===== config.mk =====
export PLATFORM = asap7
export DESIGN_NAME = seq_div_flat
export DESIGN_NICKNAME = d
export VERILOG_FILES = /design/src/rtl/arith_pkg.sv /design/src/rtl/seq_div_if.sv /design/src/rtl/cond_neg.sv /design/src/rtl/seq_div.sv /design/src/flat_wrapper.sv
export SDC_FILE = /design/constraint.sdc
export NUM_CORES = 1
export LEC_CHECK = 0
export ABC_AREA = 1
export BUFFER_PORTS_ARGS = -buffer_cell BUFx2_ASAP7_75t_R
export CORE_MARGIN = 1.2
export CORE_UTILIZATION = 35
export CORNER = BC
export CTS_BUF_LIST = BUFx2_ASAP7_75t_R BUFx4_ASAP7_75t_R BUFx8_ASAP7_75t_R
export CTS_CLUSTER_DIAMETER = 40
export CTS_CLUSTER_SIZE = 14
export DETAILED_ROUTE_END_ITERATION = 12
export PLACE_DENSITY_LB_ADDON = 0.1
export SLEW_MARGIN = 20
export SYNTH_ARGS = -nofsm -noshare
export SYNTH_HDL_FRONTEND = slang
export SYNTH_SLANG_ARGS = --single-unit

===== constraint.sdc =====
# times in ps, capacitances in fF
create_clock -name clk -period 359 [get_ports clk]
set_clock_uncertainty 10 [all_clocks]
set_input_delay 17.95 -clock clk [delete_from_list [all_inputs] [get_ports clk]]
set_output_delay 17.95 -clock clk [all_outputs]
set_load 3 [all_outputs]

===== src/rtl/arith_pkg.sv =====
// Shared definitions for the sequential arithmetic blocks.
package arith_pkg;

  typedef enum logic [2:0] {
    IDLE = 3'd0,
    PREP = 3'd1,
    CALC = 3'd2,
    FIX  = 3'd3,
    DONE = 3'd4
  } state_e;

  localparam logic SEL_UNSIGNED = 1'b0;
  localparam logic SEL_SIGNED   = 1'b1;

endpackage


===== src/rtl/seq_div_if.sv =====
// Start/done handshake and operand/result bundle for seq_div.
interface seq_div_if #(parameter int WIDTH = 6);
  logic                 start;
  logic [2*WIDTH-1:0]   a;
  logic [WIDTH-1:0]     b;
  logic                 sel;
  logic [WIDTH-1:0]     q;
  logic [WIDTH-1:0]     r;
  logic                 busy;
  logic                 done;
  logic                 ovf;
  logic                 dz;

  modport master (output start, a, b, sel, input q, r, busy, done, ovf, dz);
  modport slave  (input start, a, b, sel, output q, r, busy, done, ovf, dz);
endinterface


===== src/rtl/cond_neg.sv =====
// Combinational conditional two's-complement negate.
module cond_neg #(
  parameter int WIDTH = 8
) (
  input  logic [WIDTH-1:0] din,
  input  logic             neg,
  output logic [WIDTH-1:0] dout
);
  assign dout = neg ? (~din + WIDTH'(1)) : din;
endmodule


===== src/rtl/seq_div.sv =====
// Sequential restoring divider: 2*WIDTH-bit dividend / WIDTH-bit divisor,
// unsigned or two's complement, one quotient bit per clock.
//
// state | meaning
// IDLE  | waiting for start; operands latched on start
// PREP  | magnitudes, signs, divide-by-zero and pre-overflow flags, counter load
// CALC  | one restoring step per cycle, WIDTH cycles
// FIX   | apply signs, signed range check, register results
// DONE  | done pulse; back to IDLE
module seq_div
  import arith_pkg::*;
#(
  parameter int WIDTH = 6
) (
  input  logic   clk,
  input  logic   rst,
  seq_div_if.slave bus
);
  localparam int DW = 2 * WIDTH;
  localparam int CW = $clog2(WIDTH + 1);
  localparam logic [WIDTH:0] HALF = {2'b01, {(WIDTH-1){1'b0}}};

  state_e           state_q, state_d;
  logic [CW-1:0]    cnt_q, cnt_d;
  logic [DW-1:0]    a_q, a_d;
  logic [WIDTH-1:0] b_q, b_d;
  logic             sel_q, sel_d;
  logic [DW-1:0]    acc_q, acc_d;
  logic             quo_neg_q, quo_neg_d;
  logic             rem_neg_q, rem_neg_d;
  logic             dz_flag_q, dz_flag_d;
  logic             povf_q, povf_d;
  logic [WIDTH-1:0] q_q, q_d;
  logic [WIDTH-1:0] r_q, r_d;
  logic             ovf_q, ovf_d;
  logic             dz_q, dz_d;

  logic             signed_mode;
  logic [DW-1:0]    a_mag;
  logic [WIDTH-1:0] b_mag;
  logic [WIDTH-1:0] q_fix, r_fix;
  logic [WIDTH-1:0] q_mag;
  logic [WIDTH:0]   trial;
  logic [DW-1:0]    acc_step;
  logic [CW-1:0]    cnt_dec;
  logic             sovf;

  assign signed_mode = (sel_q == SEL_SIGNED);
  assign cnt_dec     = cnt_q - CW'(1);
  assign q_mag       = acc_q[WIDTH-1:0];

  cond_neg #(.WIDTH(DW))    u_neg_a (.din(a_q), .neg(signed_mode & a_q[DW-1]),    .dout(a_mag));
  cond_neg #(.WIDTH(WIDTH)) u_neg_b (.din(b_q), .neg(signed_mode & b_q[WIDTH-1]), .dout(b_mag));
  cond_neg #(.WIDTH(WIDTH)) u_neg_q (.din(q_mag), .neg(quo_neg_q), .dout(q_fix));
  cond_neg #(.WIDTH(WIDTH)) u_neg_r (.din(acc_q[DW-1:WIDTH]), .neg(rem_neg_q), .dout(r_fix));

  // Upper WIDTH+1 bits of the left-shifted partial remainder minus |b|;
  // the borrow bit decides whether the subtraction is kept.
  assign trial    = acc_q[DW-1:WIDTH-1] - {1'b0, b_q};
  assign acc_step = trial[WIDTH] ? {acc_q[DW-2:0], 1'b0}
                                 : {trial[WIDTH-1:0], acc_q[WIDTH-2:0], 1'b1};

  assign sovf = signed_mode & (quo_neg_q ? ({1'b0, q_mag} >  HALF)
                                         : ({1'b0, q_mag} >= HALF));

  always_ff @(posedge clk or posedge rst) begin
    if (rst) begin
      state_q   <= IDLE;
      cnt_q     <= '0;
      a_q       <= '0;
      b_q       <= '0;
      sel_q     <= 1'b0;
      acc_q     <= '0;
      quo_neg_q <= 1'b0;
      rem_neg_q <= 1'b0;
      dz_flag_q <= 1'b0;
      povf_q    <= 1'b0;
      q_q       <= '0;
      r_q       <= '0;
      ovf_q     <= 1'b0;
      dz_q      <= 1'b0;
    end else begin
      state_q   <= state_d;
      cnt_q     <= cnt_d;
      a_q       <= a_d;
      b_q       <= b_d;
      sel_q     <= sel_d;
      acc_q     <= acc_d;
      quo_neg_q <= quo_neg_d;
      rem_neg_q <= rem_neg_d;
      dz_flag_q <= dz_flag_d;
      povf_q    <= povf_d;
      q_q       <= q_d;
      r_q       <= r_d;
      ovf_q     <= ovf_d;
      dz_q      <= dz_d;
    end
  end

  always_comb begin
    state_d = state_q;
    case (state_q)
      IDLE:    if (bus.start) state_d = PREP;
      PREP:    state_d = CALC;
      CALC:    if (cnt_dec == '0) state_d = FIX;
      FIX:     state_d = DONE;
      DONE:    state_d = IDLE;
      default: state_d = IDLE;
    endcase
  end

  always_comb begin
    a_d       = a_q;
    b_d       = b_q;
    sel_d     = sel_q;
    acc_d     = acc_q;
    cnt_d     = cnt_q;
    quo_neg_d = quo_neg_q;
    rem_neg_d = rem_neg_q;
    dz_flag_d = dz_flag_q;
    povf_d    = povf_q;
    q_d       = q_q;
    r_d       = r_q;
    ovf_d     = ovf_q;
    dz_d      = dz_q;
    case (state_q)
      IDLE: begin
        if (bus.start) begin
          a_d   = bus.a;
          b_d   = bus.b;
          sel_d = bus.sel;
        end
      end
      PREP: begin
        acc_d     = a_mag;
        b_d       = b_mag;
        quo_neg_d = signed_mode & (a_q[DW-1] ^ b_q[WIDTH-1]);
        rem_neg_d = signed_mode & a_q[DW-1];
        dz_flag_d = (b_q == '0);
        povf_d    = (a_mag[DW-1:WIDTH] >= b_mag);
        cnt_d     = CW'(WIDTH);
      end
      CALC: begin
        acc_d = acc_step;
        cnt_d = cnt_dec;
      end
      FIX: begin
        // Divide-by-zero outranks overflow; remainder then echoes the dividend LSBs.
        if (dz_flag_q) begin
          q_d   = '1;
          r_d   = a_q[WIDTH-1:0];
          ovf_d = 1'b0;
          dz_d  = 1'b1;
        end else if (povf_q || sovf) begin
          q_d   = '0;
          r_d   = '0;
          ovf_d = 1'b1;
          dz_d  = 1'b0;
        end else begin
          q_d   = q_fix;
          r_d   = r_fix;
          ovf_d = 1'b0;
          dz_d  = 1'b0;
        end
      end
      default: ;
    endcase
  end

  always_comb begin
    bus.busy = 1'b0;
    bus.done = 1'b0;
    case (state_q)
      PREP, CALC, FIX: bus.busy = 1'b1;
      DONE:            bus.done = 1'b1;
      default: ;
    endcase
  end

  assign bus.q   = q_q;
  assign bus.r   = r_q;
  assign bus.ovf = ovf_q;
  assign bus.dz  = dz_q;
endmodule


===== src/flat_wrapper.sv =====
// flat-port wrapper written by rule: the top's interface ports become plain ports
module seq_div_flat import arith_pkg::*;
#(
  parameter int WIDTH = 6
)
  (clk, rst, bus_start, bus_a, bus_b, bus_sel, bus_q, bus_r, bus_busy, bus_done, bus_ovf, bus_dz);
  seq_div_if #(.WIDTH(WIDTH)) bus_i ();
  input  logic clk;
  input  logic rst;
  input wire logic [$bits(bus_i.start)-1:0] bus_start;
  input wire logic [$bits(bus_i.a)-1:0] bus_a;
  input wire logic [$bits(bus_i.b)-1:0] bus_b;
  input wire logic [$bits(bus_i.sel)-1:0] bus_sel;
  output wire logic [$bits(bus_i.q)-1:0] bus_q;
  output wire logic [$bits(bus_i.r)-1:0] bus_r;
  output wire logic [$bits(bus_i.busy)-1:0] bus_busy;
  output wire logic [$bits(bus_i.done)-1:0] bus_done;
  output wire logic [$bits(bus_i.ovf)-1:0] bus_ovf;
  output wire logic [$bits(bus_i.dz)-1:0] bus_dz;
  assign bus_i.start = bus_start;
  assign bus_i.a = bus_a;
  assign bus_i.b = bus_b;
  assign bus_i.sel = bus_sel;
  assign bus_q = bus_i.q;
  assign bus_r = bus_i.r;
  assign bus_busy = bus_i.busy;
  assign bus_done = bus_i.done;
  assign bus_ovf = bus_i.ovf;
  assign bus_dz = bus_i.dz;
  seq_div #(.WIDTH(WIDTH)) u_core (.clk(clk), .rst(rst), .bus(bus_i));
endmodule

==> report_table.html, run 1 <==
<table>
<tr><th>Metric</th><th>Value</th></tr>
<tr><th colspan="2">Critical path</th></tr>
<tr><td>Crit path buf inv count</td><td>2</td></tr>
<tr><td>Launch point of the critical path</td><td>u_core.acc_q[5]</td></tr>
<tr><td>Data required time at the worst endpoint</td><td>386 ps</td></tr>
<tr><td>Count of cells along the worst register-to-register path</td><td>12</td></tr>
<tr><td>Slowest cell delay on critical path</td><td>52 ps</td></tr>
<tr><td>R2r endpoint</td><td>u_core.acc_q[8]</td></tr>
<tr><td>Path type of the worst setup path</td><td>reg -&gt; reg</td></tr>
<tr><td>Largest fanout of any net on the critical path</td><td>7</td></tr>
<tr><td>Worst EP arrival</td><td>311 ps</td></tr>
<tr><td>Critical R2R Launch</td><td>u_core.acc_q[5]</td></tr>
<tr><td>Setup slack on the worst flop-to-flop path</td><td>75 ps</td></tr>
<tr><td>Total stage count of the critical path</td><td>12</td></tr>
<tr><td>Category of cells accounting for the largest share of critical-path delay</td><td>simple AND/OR/NAND/NOR gates</td></tr>
<tr><td>CP max stage cell</td><td>DFFASRHQNx1</td></tr>
<tr><td>Type of origin of the critical path</td><td>flip-flop</td></tr>
<tr><td>Ordered list of cells on the worst path</td><td>INVx1, NOR2x1, FAx1, INVx1, OAI21x1, AOI21x1, OAI21x1, NAND3x1, NAND2x2, NAND2x1, AO21x1, NAND2x1</td></tr>
<tr><td>Endpoint of the worst setup timing path</td><td>u_core.acc_q[8]</td></tr>
<tr><td>Category of the worst setup path capture point</td><td>flip-flop</td></tr>
<tr><th colspan="2">GRT</th></tr>
<tr><td>Number of global-route vias before repair</td><td>3960</td></tr>
<tr><td>GRT Util Overall</td><td>0.0697</td></tr>
<tr><td>Wire length of the first global-routing pass</td><td>2020 um</td></tr>
<tr><td>Maximum number of pins on one net before global-route repair</td><td>56</td></tr>
<tr><td>Global route total overflow</td><td>0</td></tr>
<tr><th colspan="2">Clock network</th></tr>
<tr><td>TritonCTS clock tree</td><td>done</td></tr>
<tr><td>Clk root buf</td><td>BUFx4</td></tr>
<tr><td>Number of clock buffers inserted by TritonCTS</td><td>5</td></tr>
<tr><td>Clock transition at path regs</td><td>24 ps</td></tr>
<tr><td>Post-CTS Setup Inserts</td><td>0</td></tr>
<tr><td>Maximum level of the CTS H-tree</td><td>2</td></tr>
<tr><td>Count of instances resized after the clock tree is built</td><td>0</td></tr>
<tr><td>Number of clock sinks</td><td>55</td></tr>
<tr><td>Max Root-Sink Buffers</td><td>2</td></tr>
<tr><td>Insertion delay to the later sink of the worst-skew pair</td><td>47 ps</td></tr>
<tr><th colspan="2">Run</th></tr>
<tr><td>Maxcap violations</td><td>0</td></tr>
<tr><th colspan="2">Floorplanning</th></tr>
<tr><td>Effective utilization at floorplan</td><td>0.364</td></tr>
<tr><td>Overall die width</td><td>15.2 um</td></tr>
<tr><td>Die boundary height</td><td>15.2 um</td></tr>
<tr><td>Number of rows in the core area</td><td>46</td></tr>
<tr><td>Placeable core area</td><td>158 sq um</td></tr>
<tr><td>I/O pin total</td><td>38</td></tr>
<tr><td>Die ar.</td><td>232 sq um</td></tr>
<tr><th colspan="2">Timing</th></tr>
<tr><td>Fin Setup TNS</td><td>0 ps</td></tr>
<tr><td>Max Slew Vio Count</td><td>0</td></tr>
<tr><td>Min cycle time layout</td><td>284 ps</td></tr>
<tr><td>Final Hold Fails</td><td>0</td></tr>
<tr><td>Period Utilization, post-route</td><td>0.791</td></tr>
<tr><td>Worst slew margin relative to its limit</td><td>0.575</td></tr>
<tr><td>Final setup slack of the worst path</td><td>75.1 ps</td></tr>
<tr><td>Unrepaired setup endpoints after global routing</td><td>no</td></tr>
<tr><td>Number of setup violations in the final report</td><td>0</td></tr>
<tr><td>Worst-Margin Slew</td><td>136 ps</td></tr>
<tr><td>Upper clock frequency limit</td><td>3.52 GHz</td></tr>
<tr><th colspan="2">Power and ir drop</th></tr>
<tr><td>Leakage power</td><td>0.0331 uW</td></tr>
<tr><td>Maximum vdd ir drop</td><td>0.00523 V</td></tr>
<tr><td>Power density over the cells</td><td>28400 nW/um^2</td></tr>
<tr><th colspan="2">Logic synthesis</th></tr>
<tr><td>Share of synthesized area occupied by flip-flops and latches</td><td>0.362</td></tr>
<tr><td>Unique masters post-synth</td><td>32</td></tr>
<tr><td>Flops &amp; latches, synth</td><td>55</td></tr>
<tr><td>Post-Synthesis Cell Area</td><td>57.6 sq um</td></tr>
<tr><td>Number of warnings issued by yosys</td><td>1</td></tr>
<tr><td>Mean instance size in the synthesized netlist</td><td>0.130 sq um</td></tr>
<tr><td>Cells after Synth</td><td>442</td></tr>
<tr><th colspan="2">Cells and area</th></tr>
<tr><td>Filler cell count</td><td>847</td></tr>
<tr><td>Share of final-layout standard cells stronger than drive strength 1</td><td>0.258</td></tr>
<tr><td>Multi-input gate area in the final layout</td><td>32.3 sq um</td></tr>
<tr><td>Post-synthesis to final-layout area growth</td><td>19.3%</td></tr>
<tr><td>Count of nets after finishing</td><td>596</td></tr>
<tr><td>Highest-count cells in the layout ignoring fill and taps</td><td>79 x BUFx2, 72 x INVx1, 55 x DFFASRHQNx1, 55 x TIEHIx1</td></tr>
<tr><td>Most common cell after layout, fill and taps aside</td><td>BUFx2</td></tr>
<tr><td>Count of inserted antenna diode cells</td><td>0</td></tr>
<tr><td>Storage element area</td><td>20.8 sq um</td></tr>
<tr><th colspan="2">Placed design</th></tr>
<tr><td>Post-detailed-placement half-perimeter wirelength</td><td>982 um</td></tr>
<tr><td>Post-Place Worst Slack</td><td>75.8 ps</td></tr>
<tr><td>Count of port buffers added during placement</td><td>37</td></tr>
<tr><td>Last weighted congestion value of the routability-driven placer</td><td>0.567</td></tr>
<tr><th colspan="2">Drt</th></tr>
<tr><td>Wire length after detailed routing</td><td>1260 um</td></tr>
<tr><td>Initial DRC Count</td><td>98</td></tr>
<tr><td>Vias per inst</td><td>6.31</td></tr>
<tr><td>Count of vias placed by the detailed router</td><td>4199</td></tr>
<tr><td>Average detailed-routed wire length per instance</td><td>1.90 um</td></tr>
<tr><td>DRC violation count after routing</td><td>0</td></tr>
<tr><td>1st-pass router iterations</td><td>4</td></tr>
<tr><td>Count of nets left with antenna violations after detail routing</td><td>0</td></tr>
<tr><th colspan="2">Min path</th></tr>
<tr><td>Hold Crit Class</td><td>in -&gt; reg</td></tr>
<tr><th colspan="2">Status</th></tr>
<tr><td>Outcome</td><td>finished, final reports clean</td></tr>
</table>
stage by stage:
stage,std cells,utilization,total power (uW),instance area [sq um],hold slack [ps]
floorplan,496,-,1660,60.0,10.9
global placement,616,0.409,1820,64.8,22.9
detailed placement,616,0.409,1830,64.8,23.0
CTS,665,0.434,1970,68.7,0.991
global route,665,0.434,2040,68.7,0.530
finish,665,0.434,1950,68.7,2.17
logic make-up (layout without fill, tap and decap cells):
family | after synthesis | after routing | share of synthesized area
adder cells (fa/ha/maj) | 2 | 2 | 0.00708
flip-flops | 55 | 55 | 0.362
XOR/XNOR | 21 | 21 | 0.0584
AO/OA/AOI/OAI | 137 | 137 | 0.268
buffers and inverters | 90 | 167 | 0.0764
AND/OR/NAND/NOR | 136 | 136 | 0.228
other | 1 | 55 | 0.000759
layout make-up:
type | count | area share
clock buffer | 6 | 0.00849
clock inverter | 2 | 0.00573
inverter | 77 | 0.0501
multi-input combinational | 296 | 0.471
sequential | 55 | 0.303
tap | 92 | 0.0390
tie | 55 | 0.0350
timing repair buffer | 82 | 0.0878
sequential cells by signal, summed over array words and instances (netlist names):
register	cells
u_core.a_q	12
u_core.acc_q	12
u_core.b_q	6
u_core.bus.dz	1
u_core.bus.ovf	1
u_core.bus.q	6
u_core.bus.r	6
u_core.cnt_q	3
u_core.dz_flag_q	1
u_core.povf_q	1
u_core.quo_neg_q	1
u_core.rem_neg_q	1
u_core.sel_q	1
u_core.state_q	3
repair_timing:
item	in CTS	in global routing
hold buffers	41	0
endpoints found under the hold margin	27	0
setup endpoints to repair	0	0
worst min path at each step:
stage	start	depth (start not counted)	end
floorplan	bus_a[7]	1	u_core.a_q[7]
global placement	bus_a[7]	2	u_core.a_q[7]
detailed placement	bus_a[7]	2	u_core.a_q[7]
CTS	bus_b[5]	4	u_core.b_q[5]
global route	bus_a[0]	5	u_core.a_q[0]
finish	bus_start	3	u_core.a_q[0]
cells in the mapped netlist (all sizes together):
cell        n  area, sq um
NAND3       5        0.802
AO21       39         3.41
OAI22       2        0.292
AO32        1        0.117
AND2        9        0.787
OA22        2        0.292
OR4         1        0.102
TIEHI       1       0.0437
OAI21      37         4.32
BUF        13        0.962
AOI21      23         2.68
AOI22       6        0.875
NAND2      43         3.99
AO22        4        0.525
AOI221      1        0.204
AND3       28         2.45
XNOR2       3        0.481
FA          2        0.408
XOR2       18         2.89
INV        77         3.44
OA21       10         1.02
OR2         1       0.0875
AO221      10         1.46
AND4        2        0.204
NOR3        5        0.802
OA211       2        0.233
NOR2       42         3.91
DFFASRHQN  55         20.8
worst register-to-register path, stage by stage, from the launching register on:
cell and delay [ps]:
DFFASRHQNx1 52, INVx1 24, NOR2x1 16, FAx1 31, INVx1 22, OAI21x1 16
AOI21x1 15, OAI21x1 17, NAND3x1 16, NAND2x2 22, NAND2x1 9, AO21x1 16
NAND2x1 8
report_power, final:
group          switching, uW  internal [uW]
Combinational            777            547
Clock                   82.1           41.8
Sequential               133            372
Total                    992            961
metal layers:
layer | up-vias | GRT usage | wire length, um
M1 | 1656 | - | -
M2 | 2374 | 0.164 | 539
M3 | 145 | 0.138 | 613
M4 | 24 | 0.0204 | 77
M5 | 0 | 0.0169 | 33
M6 | 0 | 0 | 0
M7 | - | 0 | 0
No activity file was read; power rests on OpenSTA's default activity.
==> run 2: changes to the inputs <==
- clock period: 359 -> 250 ps (I/O delays scaled with it)
==> run 2 against run 1 <==
Compared with the run above:
- the flow now finishes with violations (negative hold slack)
- non-clock buffer count is 40 higher
- design area increased by 4.9%
- critical endpoint unchanged
- count of clock-buffer cells in the layout did not move
- combinational power increased by 57%
- critical path type unchanged
- largest power group unchanged
- sequential cell count unchanged
- worst setup slack worse by 72 ps
- global-route usage up 0.089 points
- worst hold slack lost 2.6 ps
- wire length is 2.5% higher
- die area is the same
- highest routed layer unchanged
- total power grew 51%
- first-iteration DRC count fell by 7.1%
==> report_table.html, run 2 (same netlist as run 1, synthesis figures left out) <==
<table>
<tr><th>Metric</th><th>Value</th></tr>
<tr><th colspan="2">Status</th></tr>
<tr><td>Outcome</td><td>finished, violations left</td></tr>
<tr><td>Failing checks</td><td>negative hold slack</td></tr>
<tr><th colspan="2">Cells and area</th></tr>
<tr><td>Count of nets after finishing</td><td>636</td></tr>
<tr><td>Final core utilization</td><td>0.455</td></tr>
<tr><td>Share of final-layout standard cells stronger than drive strength 1</td><td>0.308</td></tr>
<tr><td>Count of inserted antenna diode cells</td><td>0</td></tr>
<tr><td>Post-synthesis to final-layout area growth</td><td>25.0%</td></tr>
<tr><td>Highest-count cells in the layout ignoring fill and taps</td><td>95 x BUFx2, 71 x INVx1, 55 x DFFASRHQNx1, 55 x TIEHIx1</td></tr>
<tr><td>Total non-filler cell area in the finished layout</td><td>72.1 sq um</td></tr>
<tr><td>Filler cell count</td><td>861</td></tr>
<tr><td>Registers with the most flip-flops</td><td>u_core.a_q: 12 flops, u_core.acc_q: 12 flops</td></tr>
<tr><td>Most common cell after layout, fill and taps aside</td><td>BUFx2</td></tr>
<tr><th colspan="2">Timing</th></tr>
<tr><td>Unrepaired setup endpoints after global routing</td><td>yes</td></tr>
<tr><td>Worst-Margin Slew</td><td>135 ps</td></tr>
<tr><td>Max Slew Vio Count</td><td>0</td></tr>
<tr><td>Worst Hold Margin</td><td>-0.462 ps</td></tr>
<tr><td>Worst slew margin relative to its limit</td><td>0.578</td></tr>
<tr><td>Number of setup violations in the final report</td><td>0</td></tr>
<tr><td>Period Utilization, post-route</td><td>0.986</td></tr>
<tr><td>Upper clock frequency limit</td><td>4.06 GHz</td></tr>
<tr><td>Fin Setup TNS</td><td>0 ps</td></tr>
<tr><td>Final Hold Fails</td><td>1</td></tr>
<tr><td>Min cycle time layout</td><td>247 ps</td></tr>
<tr><th colspan="2">Critical path</th></tr>
<tr><td>Type of origin of the critical path</td><td>flip-flop</td></tr>
<tr><td>Crit path buf inv count</td><td>2</td></tr>
<tr><td>Data required time at the worst endpoint</td><td>275 ps</td></tr>
<tr><td>Largest fanout of any net on the critical path</td><td>7</td></tr>
<tr><td>Worst EP arrival</td><td>272 ps</td></tr>
<tr><td>Path type of the worst setup path</td><td>reg -&gt; reg</td></tr>
<tr><td>Category of cells accounting for the largest share of critical-path delay</td><td>simple AND/OR/NAND/NOR gates</td></tr>
<tr><td>Slowest cell delay on critical path</td><td>48 ps</td></tr>
<tr><td>Ordered list of cells on the worst path</td><td>INVx2, NOR2x1, FAx1, BUFx3, NOR2x1, NOR2x1, AOI21x1, OAI21x1, NAND3x1, NAND2x2, NAND2x1, AO21x1, NAND2x1</td></tr>
<tr><td>Category of the worst setup path capture point</td><td>flip-flop</td></tr>
<tr><td>CP max stage cell</td><td>DFFASRHQNx1</td></tr>
<tr><td>Worst path most repeated cell</td><td>NOR2x1</td></tr>
<tr><th colspan="2">GRT</th></tr>
<tr><td>Number of global-route vias before repair</td><td>4109</td></tr>
<tr><td>Maximum number of pins on one net before global-route repair</td><td>56</td></tr>
<tr><td>Wire length of the first global-routing pass</td><td>2050 um</td></tr>
<tr><td>Global route total overflow</td><td>0</td></tr>
<tr><td>GRT Util Overall</td><td>0.0706</td></tr>
<tr><th colspan="2">Clock network</th></tr>
<tr><td>Clock transition at path regs</td><td>23 ps</td></tr>
<tr><td>Insertion delay to the later sink of the worst-skew pair</td><td>47 ps</td></tr>
<tr><td>Number of clock sinks</td><td>55</td></tr>
<tr><td>Number of clock buffers inserted by TritonCTS</td><td>5</td></tr>
<tr><td>Clk root buf</td><td>BUFx4</td></tr>
<tr><td>Count of instances resized after the clock tree is built</td><td>0</td></tr>
<tr><td>Maximum level of the CTS H-tree</td><td>2</td></tr>
<tr><td>TritonCTS clock tree</td><td>done</td></tr>
<tr><td>Max Root-Sink Buffers</td><td>2</td></tr>
<tr><th colspan="2">Drt</th></tr>
<tr><td>1st-pass router iterations</td><td>4</td></tr>
<tr><td>Average detailed-routed wire length per instance</td><td>1.84 um</td></tr>
<tr><td>DRC violation count after routing</td><td>0</td></tr>
<tr><td>Wire length after detailed routing</td><td>1290 um</td></tr>
<tr><td>Count of nets left with antenna violations after detail routing</td><td>0</td></tr>
<tr><td>Initial DRC Count</td><td>91</td></tr>
<tr><td>Vias per inst</td><td>6.22</td></tr>
<tr><td>Count of vias placed by the detailed router</td><td>4383</td></tr>
<tr><th colspan="2">Power and ir drop</th></tr>
<tr><td>Power density over the cells</td><td>41000 nW/um^2</td></tr>
<tr><td>Leakage power</td><td>0.0360 uW</td></tr>
<tr><td>Maximum vdd ir drop</td><td>0.00926 V</td></tr>
<tr><td>Overall power after layout</td><td>2950 uW</td></tr>
<tr><th colspan="2">Placed design</th></tr>
<tr><td>Post-detailed-placement half-perimeter wirelength</td><td>1010 um</td></tr>
<tr><td>Instance area at placement</td><td>66.6 sq um</td></tr>
<tr><td>Count of port buffers added during placement</td><td>37</td></tr>
<tr><td>Last weighted congestion value of the routability-driven placer</td><td>0.575</td></tr>
<tr><th colspan="2">Floorplanning</th></tr>
<tr><td>Die boundary height</td><td>15.2 um</td></tr>
<tr><td>Placeable core area</td><td>158 sq um</td></tr>
<tr><td>Die ar.</td><td>232 sq um</td></tr>
<tr><td>Overall die width</td><td>15.2 um</td></tr>
<tr><td>I/O pin total</td><td>38</td></tr>
<tr><td>Effective utilization at floorplan</td><td>0.364</td></tr>
<tr><td>Number of rows in the core area</td><td>46</td></tr>
<tr><th colspan="2">Run</th></tr>
<tr><td>Maxcap violations</td><td>0</td></tr>
<tr><th colspan="2">Min path</th></tr>
<tr><td>Hold Crit Class</td><td>in -&gt; async</td></tr>
</table>
[run 2: final timing paths]
| path | start | to | slack [ps] | cells past startpoint |
|---|---|---|---|---|
| min | rst | u_core.cnt_q[1] | -0.5 | 4 |
| max in group asynchronous | rst | u_core.b_q[0] | 194 | 4 |
| max reg2reg | u_core.acc_q[5] | u_core.acc_q[8] | 3 | 13 |
| min reg2reg | u_core.bus.q[5] | u_core.bus.q[5] | 31 | 1 |
| max | u_core.acc_q[5] | u_core.acc_q[8] | 3 | 13 |
| min in group clk | bus_a[7] | u_core.a_q[7] | 3 | 5 |
[run 2: power by group]
group | switching [uW] | leakage (uW) | internal [uW]
clock | 118 | 0.000567 | 60.0
combinational | 1170 | 0.0293 | 902
sequential | 167 | 0.00617 | 535
[run 2: cell type report]
cell class,instances,area (sq um),area share
Clock buffer,6,0.583,0.00809
Timing Repair Buffer,122,9.36,0.130
Inverter,77,3.46,0.0479
Multi-Input combinational cell,296,32.3,0.449
Clock inverter,2,0.394,0.00546
Tap cell,92,2.68,0.0372
Sequential cell,55,20.8,0.289
Tie cell,55,2.41,0.0334
[run 2: stage by stage]
stage | instances | setup slack, ps
finish | 705 | 3.45
global route | 705 | -9.73
global placement | 636 | 6.81
detailed placement | 636 | 5.29
CTS | 701 | 2.35
floorplan | 496 | -10.4
[run 2: tightest hold or removal path: stages]
cell	delay (ps)
BUFx2	10
BUFx2	12
INVx1	5
BUFx3	46
[run 2: metal layers]
metal	vias to the layer above	wire length (um)	GRT usage
M3	181	636	0.145
M1	1736	-	-
M4	26	80	0.0192
M2	2440	542	0.161
M5	0	33	0.0164
M7	-	0	0
M6	0	0	0
[run 2: timing repair]
| item | in CTS | in global routing |
|---|---|---|
| hold buffers | 57 | 0 |
| setup buffers | 0 | 4 |
| setup endpoints to repair | 0 | 4 |
| endpoints found under the hold margin | 75 | 0 |
